--- src/rtl/ntt_dout_unload_pkg.sv ---
// Shared constants and FSM state type for the NTT output unload path.
package ntt_pkg;

  localparam int unsigned Q          = 3329;
  localparam int unsigned DATA_WIDTH = 13;
  localparam int unsigned OUT_WIDTH  = 12;
  localparam int unsigned LANES      = 16;
  localparam int unsigned BEATS      = 16;
  localparam int unsigned ADDR_WIDTH = 4;

  typedef enum logic [1:0] {
    IDLE,
    READ,
    DRAIN,
    DONE
  } state_t;

endpackage

--- src/rtl/ntt_dout_unload_if.sv ---
// Coefficient-memory read port and packed output stream of the unload block.
interface ntt_dout_unload_if #(
  parameter int unsigned DATA_WIDTH = ntt_pkg::DATA_WIDTH,
  parameter int unsigned OUT_WIDTH  = ntt_pkg::OUT_WIDTH,
  parameter int unsigned LANES      = ntt_pkg::LANES
);
  logic                          rd_en_o;
  logic [ntt_pkg::ADDR_WIDTH-1:0] rd_addr_o;
  logic [LANES*DATA_WIDTH-1:0]   rd_data_i;
  logic [LANES*OUT_WIDTH-1:0]    dout;
  logic                          valid_output;
  logic                          ready_i;

  modport master (
    output rd_en_o, rd_addr_o, dout, valid_output,
    input  rd_data_i, ready_i
  );

  modport slave (
    input  rd_en_o, rd_addr_o, dout, valid_output,
    output rd_data_i, ready_i
  );
endinterface

--- src/rtl/ntt_dout_unload_reduce.sv ---
// Single-lane conditional subtract of Q; NTT_UNLOAD_REDUCE_EN compiles the
// reduction in, otherwise the lane passes its low OUT_WIDTH bits through.
module coeff_reduce_q #(
  parameter int unsigned DATA_WIDTH = ntt_pkg::DATA_WIDTH,
  parameter int unsigned OUT_WIDTH  = ntt_pkg::OUT_WIDTH
) (
  input  logic [DATA_WIDTH-1:0] din,
  output logic [OUT_WIDTH-1:0]  dout
);
  import ntt_pkg::*;

  logic [DATA_WIDTH-1:0] red;
  logic                  unused_msb;

`ifdef NTT_UNLOAD_REDUCE_EN
  assign red = (din >= DATA_WIDTH'(Q)) ? din - DATA_WIDTH'(Q) : din;
`else
  assign red = din;
`endif

  assign dout       = red[OUT_WIDTH-1:0];
  assign unused_msb = ^red[DATA_WIDTH-1:OUT_WIDTH];
endmodule

--- src/rtl/ntt_dout_unload.sv ---
// Streams one polynomial out of coefficient memory through a 2-entry skid
// buffer, reducing each lane mod Q when NTT_UNLOAD_REDUCE_EN is defined.
module ntt_dout_unload #(
  parameter int unsigned DATA_WIDTH = ntt_pkg::DATA_WIDTH,
  parameter int unsigned OUT_WIDTH  = ntt_pkg::OUT_WIDTH,
  parameter int unsigned LANES      = ntt_pkg::LANES,
  parameter int unsigned BEATS      = ntt_pkg::BEATS
) (
  input  logic clk_i,
  input  logic rst_i,
  input  logic start_unload,
  output logic busy_o,
  output logic done_o,
  ntt_dout_unload_if.master bus
);
  import ntt_pkg::*;

  state_t                     state_q, state_d;
  logic [ADDR_WIDTH-1:0]      addr_q;
  logic [ADDR_WIDTH-1:0]      beat_q;
  logic                       inflight_q;
  logic [1:0]                 occ_q;
  logic                       wr_ptr_q, rd_ptr_q;
  logic [LANES*OUT_WIDTH-1:0] buf_q [2];
  logic [LANES*OUT_WIDTH-1:0] reduced;
  logic                       pop, rd_en, last_addr, last_beat;

  for (genvar k = 0; k < LANES; k++) begin : g_lane
    coeff_reduce_q #(
      .DATA_WIDTH(DATA_WIDTH),
      .OUT_WIDTH (OUT_WIDTH)
    ) u_reduce (
      .din (bus.rd_data_i[k*DATA_WIDTH +: DATA_WIDTH]),
      .dout(reduced[k*OUT_WIDTH +: OUT_WIDTH])
    );
  end

  assign pop       = (occ_q != '0) && bus.ready_i;
  assign last_addr = (addr_q == ADDR_WIDTH'(BEATS - 1));
  assign last_beat = (beat_q == ADDR_WIDTH'(BEATS - 1));

  always_ff @(posedge clk_i or posedge rst_i) begin
    if (rst_i) state_q <= IDLE;
    else       state_q <= state_d;
  end

  // Occupancy plus in-flight read, minus this cycle's pop, stays <= 2 after
  // every edge, so a read is only issued when its data has a slot waiting.
  always_comb begin
    state_d = state_q;
    rd_en   = 1'b0;
    busy_o  = 1'b0;
    done_o  = 1'b0;
    case (state_q)
      IDLE: if (start_unload) state_d = READ;
      READ: begin
        busy_o = 1'b1;
        if (({1'b0, occ_q} + {2'b0, inflight_q} - {2'b0, pop}) < 3'd2) rd_en = 1'b1;
        if (rd_en && last_addr) state_d = DRAIN;
      end
      DRAIN: begin
        busy_o = 1'b1;
        if (pop && last_beat) state_d = DONE;
      end
      DONE: begin
        done_o  = 1'b1;
        state_d = IDLE;
      end
      default: state_d = IDLE;
    endcase
  end

  always_ff @(posedge clk_i or posedge rst_i) begin
    if (rst_i) begin
      addr_q     <= '0;
      beat_q     <= '0;
      inflight_q <= 1'b0;
      occ_q      <= '0;
      wr_ptr_q   <= 1'b0;
      rd_ptr_q   <= 1'b0;
      for (int unsigned i = 0; i < 2; i++) buf_q[i] <= '0;
    end else begin
      inflight_q <= rd_en;
      if (state_q == IDLE && start_unload) begin
        addr_q <= '0;
        beat_q <= '0;
      end else begin
        if (rd_en && !last_addr) addr_q <= addr_q + 1'b1;
        if (pop) beat_q <= beat_q + 1'b1;
      end
      if (inflight_q) begin
        buf_q[wr_ptr_q] <= reduced;
        wr_ptr_q        <= ~wr_ptr_q;
      end
      if (pop) rd_ptr_q <= ~rd_ptr_q;
      occ_q <= occ_q + {1'b0, inflight_q} - {1'b0, pop};
    end
  end

  assign bus.rd_en_o      = rd_en;
  assign bus.rd_addr_o    = addr_q;
  assign bus.dout         = buf_q[rd_ptr_q];
  assign bus.valid_output = (occ_q != '0);
endmodule

--- src/flat_wrapper.sv ---
// flat-port wrapper written by rule: the top's interface ports become plain ports
module ntt_dout_unload_flat import ntt_pkg::*;
#(
  parameter int unsigned DATA_WIDTH = ntt_pkg::DATA_WIDTH,
  parameter int unsigned OUT_WIDTH  = ntt_pkg::OUT_WIDTH,
  parameter int unsigned LANES      = ntt_pkg::LANES,
  parameter int unsigned BEATS      = ntt_pkg::BEATS
)
  (clk_i, rst_i, start_unload, busy_o, done_o, bus_rd_en_o, bus_rd_addr_o, bus_dout, bus_valid_output, bus_rd_data_i, bus_ready_i);
  ntt_dout_unload_if #(.DATA_WIDTH(DATA_WIDTH), .OUT_WIDTH(OUT_WIDTH), .LANES(LANES)) bus_i ();
  input  logic clk_i;
  input  logic rst_i;
  input  logic start_unload;
  output logic busy_o;
  output logic done_o;
  output wire logic [$bits(bus_i.rd_en_o)-1:0] bus_rd_en_o;
  output wire logic [$bits(bus_i.rd_addr_o)-1:0] bus_rd_addr_o;
  output wire logic [$bits(bus_i.dout)-1:0] bus_dout;
  output wire logic [$bits(bus_i.valid_output)-1:0] bus_valid_output;
  input wire logic [$bits(bus_i.rd_data_i)-1:0] bus_rd_data_i;
  input wire logic [$bits(bus_i.ready_i)-1:0] bus_ready_i;
  assign bus_rd_en_o = bus_i.rd_en_o;
  assign bus_rd_addr_o = bus_i.rd_addr_o;
  assign bus_dout = bus_i.dout;
  assign bus_valid_output = bus_i.valid_output;
  assign bus_i.rd_data_i = bus_rd_data_i;
  assign bus_i.ready_i = bus_ready_i;
  ntt_dout_unload #(.DATA_WIDTH(DATA_WIDTH), .OUT_WIDTH(OUT_WIDTH), .LANES(LANES), .BEATS(BEATS)) u_core (.clk_i(clk_i), .rst_i(rst_i), .start_unload(start_unload), .busy_o(busy_o), .done_o(done_o), .bus(bus_i));
endmodule
--- config.mk ---
export PLATFORM = ihp-sg13g2
export DESIGN_NAME = ntt_dout_unload_flat
export DESIGN_NICKNAME = d
export VERILOG_FILES = /design/src/rtl/ntt_dout_unload_pkg.sv /design/src/rtl/ntt_dout_unload_if.sv /design/src/rtl/ntt_dout_unload_reduce.sv /design/src/rtl/ntt_dout_unload.sv /design/src/flat_wrapper.sv
export SDC_FILE = /design/constraint.sdc
export NUM_CORES = 1
export LEC_CHECK = 0
export BUFFER_PORTS_ARGS = -buffer_cell sg13g2_buf_2
export CAP_MARGIN = 20
export CORE_ASPECT_RATIO = 2
export CORE_MARGIN = 20
export CORE_UTILIZATION = 25
export CTS_BUF_LIST = sg13g2_buf_16
export CTS_CLUSTER_SIZE = 6
export DETAILED_ROUTE_END_ITERATION = 8
export GPL_ROUTABILITY_DRIVEN = 1
export PLACE_DENSITY = 0.55
export SYNTH_ARGS = -nofsm -noshare
export SYNTH_HDL_FRONTEND = slang
export SYNTH_HIERARCHICAL = 1
export SYNTH_SLANG_ARGS = --single-unit
--- constraint.sdc ---
create_clock -name clk_i -period 23.7 [get_ports clk_i]
set_input_delay 3.555 -clock clk_i [delete_from_list [all_inputs] [get_ports clk_i]]
set_output_delay 3.555 -clock clk_i [all_outputs]
set_load 0.005 [all_outputs]
==> results of run 1 <==
report_power, final:
| group | switching (mW) | total [mW] | internal, mW |
|---|---|---|---|
| logic | 0.384 | 0.988 | 0.604 |
| clock network | 0.245 | 0.843 | 0.593 |
| registers | 0.113 | 1.50 | 1.39 |
| total | 0.742 | 3.33 | 2.58 |
cells in the final DEF (no fill, tap or decap), drive strengths merged:
| cell type | n |
|---|---|
| buf | 646 |
| mux2 | 576 |
| dfrbpq | 399 |
| nor2 | 10 |
| inv | 10 |
| o21ai | 8 |
| xnor2 | 6 |
| nand2 | 5 |
| nor2b | 4 |
| a21oi | 4 |
| nand2b | 4 |
| nand3 | 3 |
| a221oi | 3 |
| and2 | 2 |
| or2 | 2 |
| a21o | 2 |
| nor3 | 2 |
| xor2 | 1 |
| nor4 | 1 |
| or3 | 1 |
per-stage QoR:
| step | area [sq um] | hold WS (ns) | std cells |
|---|---|---|---|
| 6_report | 39800 | 0.301 | 1689 |
| 4_1_cts | 39800 | 0.301 | 1689 |
| 3_5_place_dp | 35300 | 0.290 | 1591 |
| 2_1_floorplan | 33200 | 0.275 | 1303 |
| 3_3_place_gp | 35300 | 0.292 | 1591 |
| 5_1_grt | 39800 | 0.317 | 1689 |
kinds of logic (layout without fill, tap and decap cells):
group | count (synthesis) | count (layout) | synth area share
compound gates | 17 | 17 | 0.00551
buf+inv | 270 | 656 | 0.0795
xor+xnor | 7 | 7 | 0.00306
mux | 576 | 576 | 0.314
flops | 399 | 399 | 0.588
simple gates | 34 | 34 | 0.00939
state kept, by name, indices dropped and copies added (netlist names):
| register | count |
|---|---|
| u_core/rd_ptr_q | 1 |
| u_core/inflight_q | 1 |
| u_core/wr_ptr_q | 1 |
| u_core/occ_q | 2 |
| u_core/buf_q | 384 |
| u_core/beat_q | 4 |
| u_core/state_q | 2 |
| u_core/bus.rd_addr_o | 4 |
worst max-delay path: stages:
cell and delay (ns):
buf_2 0.07, nor2b_2 0.09, nor2_2 0.07, o21ai_1 0.15
inv_2 0.06, buf_2 0.09
layout make-up:
cell class / count / area share
inverter: 9 / 0.00128
clock inverter: 1 / 0.000274
multi-input combinational: 634 / 0.278
sequential: 399 / 0.492
timing repair buffer: 549 / 0.118
clock buffer: 97 / 0.111
metal layers:
metal	global-route usage	routed length, um	up-vias
Metal2	0.132	36200	5137
Metal1	-	-	5484
Metal4	0.000357	173	0
Metal3	0.0885	32000	30
Metal5	0	0	-
worst min-delay path by stage:
stage / start / endpoint / slack [ns]
2_1_floorplan: u_core/wr_ptr_q / u_core/wr_ptr_q / 0.28
3_3_place_gp: u_core/wr_ptr_q / u_core/wr_ptr_q / 0.29
3_5_place_dp: u_core/wr_ptr_q / u_core/wr_ptr_q / 0.29
4_1_cts: u_core/wr_ptr_q / u_core/wr_ptr_q / 0.30
5_1_grt: u_core/wr_ptr_q / u_core/wr_ptr_q / 0.32
6_report: u_core/wr_ptr_q / u_core/wr_ptr_q / 0.30
==> flow_summary_export.csv, run 1 <==
group,metric,value,unit
floorplan,die_area,0.165,sq mm
grt,grt_overflow_total,0,
logic_synthesis,syn_area_per_cell,25.5,sq um
finish,multiInputGateArea,0.0110,sq mm
placement,dp_hpwl,53400,um
pwr,p_per_area,83.8,mW/mm^2
timing,rsz0062_at_grt,"false",
critical_path,worst-endpoint-arrival,4.09,ns
timing,final.period_utilization,0.323,
floorplan,die_w,298,um
timing,drv_fanout,1,
finish,diodes,0,
status,outcome,"finished with violations",
logic_synthesis,synth_nets,1515,
critical_path,end_kind,"output pin",
detailed_routing,viasPerCell,6.31,
critical_path,worstReg2RegEnd,"u_core/buf_q[202]",
timing,min_period,7.65,ns
clock_tree,clk_pin_slew,0.02,ns
timing,fin_worst_skew,0.00878,ns
logic_synthesis,synthMostInstantiatedCell,"mux2_1",
finish,fillers,8301,
timing,slew_viol_final,0,
timing,fmax,131,MHz
clock_tree,cts_max_level,4,
critical_path,crit_type,"in2out",
hold_path,whs_path_depth,1,
logic_synthesis,ys_seq_area_frac,0.588,
logic_synthesis,syn-cell-area,0.0332,sq mm
detailed_routing,drcViolationCount,0,
logic_synthesis,synth_area_leaders,"dfrbpq_1 59%, mux2_1 31%, buf_1 4.2%",
grt,grt_max_degree,17,
pwr,p_leak,6060,nW
critical_path,crit_fanout,4,
timing,finalHoldViolCount,0,
detailed_routing,wl,68400,um
logic_synthesis,synth_top_area_cell,"dfrbpq_1",
clock_tree,root_buffer,"buf_16",
logic_synthesis,synth_commonest_cells,"576 x mux2_1, 399 x dfrbpq_1, 192 x buf_1, 30 x buf_8, 25 x buf_2",
timing,finalWorstSetupSlack,16.05,ns
grt,grt_use_total,0.0543,
floorplan,ios,412,
detailed_routing,first_iter_violations,345,
floorplan,die_h,556,um
placement,dp_slack,16.06,ns
hold_path,hp-class,"reg2reg",
finish,layout-drive-gt1-share,0.297,
job,max_cap_violations,0,
logic_synthesis,yosysUniqueCellTypes,30,
timing,slew-limit-headroom,0.780,
critical_path,worstRegToRegCells,9,
detailed_routing,vias,10700,
critical_path,r2r_slack,20.70,ns
critical_path,setup.worst_path.start_class,"input port",
logic_synthesis,synth_top_flop_cell,"dfrbpq_1",
critical_path,critPathCapture,"bus_rd_en_o",
grt,grt_pass1_wl,100000,um
clock_tree,hold_buffers,0,
floorplan,coreArea,0.131,sq mm
detailed_routing,drtAntennaViolNets,0,
logic_synthesis,ys_ff_latch,399,
floorplan,start_util,0.253,
pwr,p_total,3.33,mW
timing,max_slew.worst_pin.slew,0.551,ns
detailed_routing,wl_per_cell,40.5,um
critical_path,cp.required,20.15,ns
clock_tree,cts_buffers,84,
clock_tree,cts_resized,0,
clock_tree,post_cts.repair.setup_buffers,0,
floorplan,taps,0,
logic_synthesis,syn_inst,1303,
critical_path,startpoint,"bus_ready_i",
critical_path,timing.rr.start,"u_core/inflight_q",
finish,final_util,0.303,
clock_tree,cts_buffer_depth,3,
grt,first_global_vias,12300,
timing,setup_violations,0,
grt,grt_antenna_before_repair,0,
logic_synthesis,yosysWarnings,20,
floorplan,row_count,135,
pwr,ir_worst_vdd,0.643,mV
logic_synthesis,synth_top_cell_area_share,0.588,
placement,io_buffers,395,
finish,area.growth.synth_to_final,19.6,%
clock_tree,clk_latency,0.34,ns
finish,regArea,0.0195,sq mm
clock_tree,numClockSinks,399,
timing,fin_setup_tns,0,ns
finish,nets,1889,
detailed_routing,firstDrtPassIters,4,
status,violations,"max-fanout violations",
clock_tree,cts_tree,"built",
placement,gp_congestion,0.567,
Power figures use the tool's default switching activity.
==> run 2, diff against run 1 <==
==> constraint.sdc (replaced) <==
create_clock -name clk_i -period 7.4 [get_ports clk_i]
set_input_delay 1.11 -clock clk_i [delete_from_list [all_inputs] [get_ports clk_i]]
set_output_delay 1.11 -clock clk_i [all_outputs]
set_load 0.005 [all_outputs]
==> flow_summary_export.csv, run 2 (synthesized netlist as in run 1, its figures left out) <==
group,metric,value,unit
timing,max_slew.worst_pin.slew,0.360,ns
placement,gp_congestion,0.562,
timing,fin_worst_skew,0.0144,ns
grt,grt_use_total,0.0543,
pwr,ir_worst_vdd,2.62,mV
floorplan,start_util,0.253,
placement,dp_slack,4.07,ns
critical_path,end_kind,"output pin",
detailed_routing,first_iter_violations,342,
placement,io_buffers,395,
critical_path,setup.worst_path.start_class,"register",
floorplan,die_area,0.165,sq mm
clock_tree,clk_pin_slew,0.02,ns
clock_tree,cts_buffers,84,
pwr,internal_power,8.28,mW
timing,finalWorstSetupSlack,3.82,ns
clock_tree,cts_buffer_depth,3,
pwr,p_sw,2.36,mW
grt,grt_antenna_before_repair,0,
finish,nets,1890,
job,max_cap_violations,0,
grt,first_global_vias,12300,
detailed_routing,vias,10500,
grt,grt_overflow_total,0,
finish,largest_reg_flops,384,
timing,slew_viol_final,0,
critical_path,cp.required,6.29,ns
clock_tree,clk_latency,0.35,ns
timing,rsz0062_at_grt,"false",
finish,layout_common_cells,"576 x mux2_1, 399 x dfrbpq_1, 395 x buf_2",
finish,area.growth.synth_to_final,19.6,%
critical_path,crit_fanout,8,
timing,fmax,280,MHz
detailed_routing,firstDrtPassIters,4,
floorplan,die_w,298,um
finish,regMostFlops,"u_core/buf_q",
finish,layout_commonest_cell,"mux2_1",
floorplan,coreArea,0.131,sq mm
pwr,seqPwrFrac,0.452,
status,outcome,"finished with violations",
floorplan,ios,412,
pwr,p_per_area,268,mW/mm^2
floorplan,taps,0,
pwr,p_leak,6060,nW
clock_tree,hold_buffers,0,
timing,drv_fanout,1,
detailed_routing,drcViolationCount,0,
detailed_routing,wl,68400,um
detailed_routing,viasPerCell,6.20,
floorplan,die_h,556,um
critical_path,crit_type,"reg2out",
clock_tree,cts_tree,"built",
clock_tree,numClockSinks,399,
timing,fin_setup_tns,0,ns
finish,fin_cells,1690,
grt,grt_pass1_wl,100000,um
clock_tree,post_cts.repair.setup_buffers,0,
finish,layout-drive-gt1-share,0.298,
pwr,combPwrFrac,0.295,
timing,slew-limit-headroom,0.856,
timing,finalHoldViolCount,0,
status,violations,"max-fanout violations",
detailed_routing,wl_per_cell,40.5,um
timing,setup_violations,0,
pwr,clockPowerShare,0.253,
clock_tree,root_buffer,"buf_16",
critical_path,worst-endpoint-arrival,2.47,ns
hold_path,hp-class,"reg2reg",
placement,dp_hpwl,53300,um
clock_tree,cts_resized,0,
floorplan,row_count,135,
timing,final.period_utilization,0.483,
critical_path,r2r_slack,5.01,ns
finish,diodes,0,
pwr,switching_share,0.222,
clock_tree,cts_max_level,4,
detailed_routing,drtAntennaViolNets,0,
grt,grt_max_degree,17,
timing,min_period,3.58,ns
placement,dpl.cell_count,1592,
[run 2: critical path, stage by stage, from the launching register on]
cell,delay [ns]
dfrbpq_1,0.36
buf_1,0.25
buf_1,0.24
buf_1,0.24
buf_1,0.18
buf_1,0.25
buf_1,0.29
mux2_1,0.23
buf_2,0.09
[run 2: cell type report]
cell class	instances	area [sq um]
fillers	8328	91500
flip-flops and latches	399	19500
multi-input cells	634	11000
repair buffers	550	4710
clock buffers	97	4400
inverters	9	52.6
clock inverters	1	10.9
[run 2: metrics by stage]
stage	hold slack (ns)	total power, mW	instance area (sq um)	util
after floorplan	0.275	7.04	33200	-
after global placement	0.289	8.00	35400	0.269
after detailed placement	0.295	8.05	35400	0.269
after CTS	0.297	10.8	39800	0.303
after global routing	0.306	11.2	39800	0.303
final	0.292	10.6	39800	0.303
[run 2: path summary, 6_finish.rpt]
check                                    end         startpoint  cells past startpoint
setup / recovery                bus_dout[74]    u_core/rd_ptr_q                      8
hold / removal               u_core/wr_ptr_q    u_core/wr_ptr_q                      1
setup reg to reg           u_core/buf_q[327]  u_core/inflight_q                      8
hold reg to reg              u_core/wr_ptr_q    u_core/wr_ptr_q                      1
max in group asynchronous  u_core/buf_q[335]              rst_i                      8
min in group asynchronous  u_core/buf_q[108]              rst_i                      2
[run 2: power by group through the flow]
stage	Combinational [mW]	Clock, mW	Sequential, mW
finish	3.14	2.69	4.81
global placement	3.21	0	4.80
CTS	3.24	2.73	4.82
global route	3.45	2.82	4.89
detailed placement	3.22	0	4.83
floorplan	2.31	0	4.73
[run 2: routing by layer]
| metal | up-vias | track usage | routed length, um |
|---|---|---|---|
| Metal3 | 43 | 0.0918 | 32900 |
| Metal2 | 4963 | 0.129 | 35300 |
| Metal4 | 2 | 0.000127 | 175 |
| Metal1 | 5464 | - | - |
| Metal5 | - | 0 | 4 |
==> run 3, diff against run 2 <==
--- a/config.mk
+++ b/config.mk
@@ -14,7 +14,7 @@
 export CTS_CLUSTER_SIZE = 6
 export DETAILED_ROUTE_END_ITERATION = 8
 export GPL_ROUTABILITY_DRIVEN = 1
-export PLACE_DENSITY = 0.55
+export PLACE_DENSITY = 0.56
 export SYNTH_ARGS = -nofsm -noshare
 export SYNTH_HDL_FRONTEND = slang
 export SYNTH_HIERARCHICAL = 1
==> constraint.sdc (replaced) <==
create_clock -name clk_i -period 3.2 [get_ports clk_i]
set_input_delay 0.48 -clock clk_i [delete_from_list [all_inputs] [get_ports clk_i]]
set_output_delay 0.48 -clock clk_i [all_outputs]
set_load 0.005 [all_outputs]
==> flow_summary_export.csv, run 3 (synthesized netlist as in run 1, its figures left out) <==
group,metric,value,unit
placement,dpl.cell_count,1603,
finish,final_area,0.0399,sq mm
critical_path,worstRegToRegCells,5,
finish,largest_reg_flops,384,
floorplan,start_util,0.253,
grt,first_global_vias,12400,
finish,multiInputGateArea,0.0110,sq mm
critical_path,crit_fanout,8,
timing,slew_viol_final,0,
timing,fmax,464,MHz
grt,grt_use_total,0.0556,
clock_tree,numClockSinks,399,
clock_tree,cts_max_level,4,
finish,fin_cells,1701,
finish,layout_commonest_cell,"mux2_1",
critical_path,crit_type,"reg2out",
floorplan,coreArea,0.131,sq mm
status,outcome,"finished with violations",
floorplan,die_area,0.165,sq mm
grt,grt_pass1_wl,102000,um
pwr,p_leak,6050,nW
grt,grt_overflow_total,0,
floorplan,ios,412,
placement,dp_hpwl,55200,um
placement,gp_congestion,0.582,
finish,layout-drive-gt1-share,0.302,
pwr,p_per_area,619,mW/mm^2
critical_path,worst-endpoint-arrival,1.67,ns
finish,fillers,8317,
status,violations,"max-fanout violations",
grt,grt_max_degree,17,
timing,setup_violations,0,
placement,placed_area,0.0355,sq mm
detailed_routing,viasPerCell,6.25,
clock_tree,clk_pin_slew,0.03,ns
floorplan,taps,0,
job,max_cap_violations,0,
timing,finalHoldViolCount,0,
clock_tree,cts_resized,0,
finish,regArea,0.0195,sq mm
finish,nets,1901,
clock_tree,cts_tree,"built",
finish,layout_common_cells,"576 x mux2_1, 402 x buf_2, 399 x dfrbpq_1",
detailed_routing,drtAntennaViolNets,0,
floorplan,die_h,556,um
clock_tree,cts_buffer_depth,3,
timing,rsz0062_at_grt,"false",
hold_path,whs_path_depth,1,
detailed_routing,vias,10600,
critical_path,cp.required,2.72,ns
clock_tree,hold_buffers,0,
clock_tree,cts_buffers,84,
timing,fin_setup_tns,0,ns
timing,min_period,2.15,ns
pwr,ir_worst_vdd,6.16,mV
timing,drv_fanout,1,
critical_path,setup.worst_path.start_class,"register",
hold_path,hp-class,"reg2reg",
clock_tree,clk_latency,0.33,ns
finish,area.growth.synth_to_final,20.1,%
detailed_routing,drcViolationCount,0,
timing,final.period_utilization,0.673,
clock_tree,post_cts.repair.setup_buffers,0,
detailed_routing,wl_per_cell,41.2,um
placement,io_buffers,395,
clock_tree,root_buffer,"buf_16",
grt,grt_antenna_before_repair,0,
finish,regMostFlops,"u_core/buf_q",
floorplan,row_count,135,
timing,slew-limit-headroom,0.850,
timing,fin_worst_skew,0.00980,ns
finish,diodes,0,
floorplan,die_w,298,um
detailed_routing,wl,70100,um
critical_path,end_kind,"output pin",
detailed_routing,first_iter_violations,447,
timing,max_slew.worst_pin.slew,0.377,ns
finish,final_util,0.304,
detailed_routing,firstDrtPassIters,4,
==> run 3: changes by cell type in the layout (fill, tap and decap cells not counted) <==
cell and change:
buf_4 +1, buf_2 +7, inv_4 +1, buf_8 +2, buf_1 +1, inv_2 -1
==> run 3: final timing paths <==
check	slack, ns	to	start
max	1.05	bus_dout[141]	u_core/rd_ptr_q
min	0.30	u_core/wr_ptr_q	u_core/wr_ptr_q
max reg2reg	1.53	u_core/buf_q[153]	u_core/inflight_q
min reg2reg	0.30	u_core/wr_ptr_q	u_core/wr_ptr_q
max in group asynchronous	1.79	u_core/buf_q[318]	rst_i
min in group asynchronous	0.58	u_core/buf_q[321]	rst_i
==> run 3: final cells by class <==
cell class | instances | share of cell area
Sequential cell | 399 | 0.490
Multi-Input combinational cell | 634 | 0.277
Timing Repair Buffer | 561 | 0.121
Clock buffer | 97 | 0.110
Inverter | 9 | 0.00141
Clock inverter | 1 | 0.000273
==> run 3: through the flow <==
step / hold slack, ns / setup WS [ns] / power [mW]
2_1_floorplan: 0.275 / 0.789 / 16.2
3_3_place_gp: 0.289 / 1.27 / 18.6
3_5_place_dp: 0.287 / 1.24 / 18.7
4_1_cts: 0.205 / 0.806 / 25.0
5_1_grt: 0.224 / 0.718 / 25.9
6_report: 0.296 / 1.05 / 24.7
==> run 3: critical path, cell delays in order (launching register included) <==
cell and delay (ns):
dfrbpq_1 0.31, buf_8 0.16, buf_1 0.23, buf_1 0.29, mux2_1 0.24, buf_2 0.09
==> run 3: per-layer routing <==
metal	share of wire	GRT usage	wire length, um
Metal3	0.46	0.0892	32200
Metal5	0	0	0
Metal2	0.54	0.138	37600
Metal4	0.0042	0	291
==> run 3: power breakdown <==
group | total, mW | internal [mW] | switching, mW
combinational | 7.37 | 4.51 | 2.86
clock | 6.21 | 4.39 | 1.81
sequential | 11.1 | 10.3 | 0.846
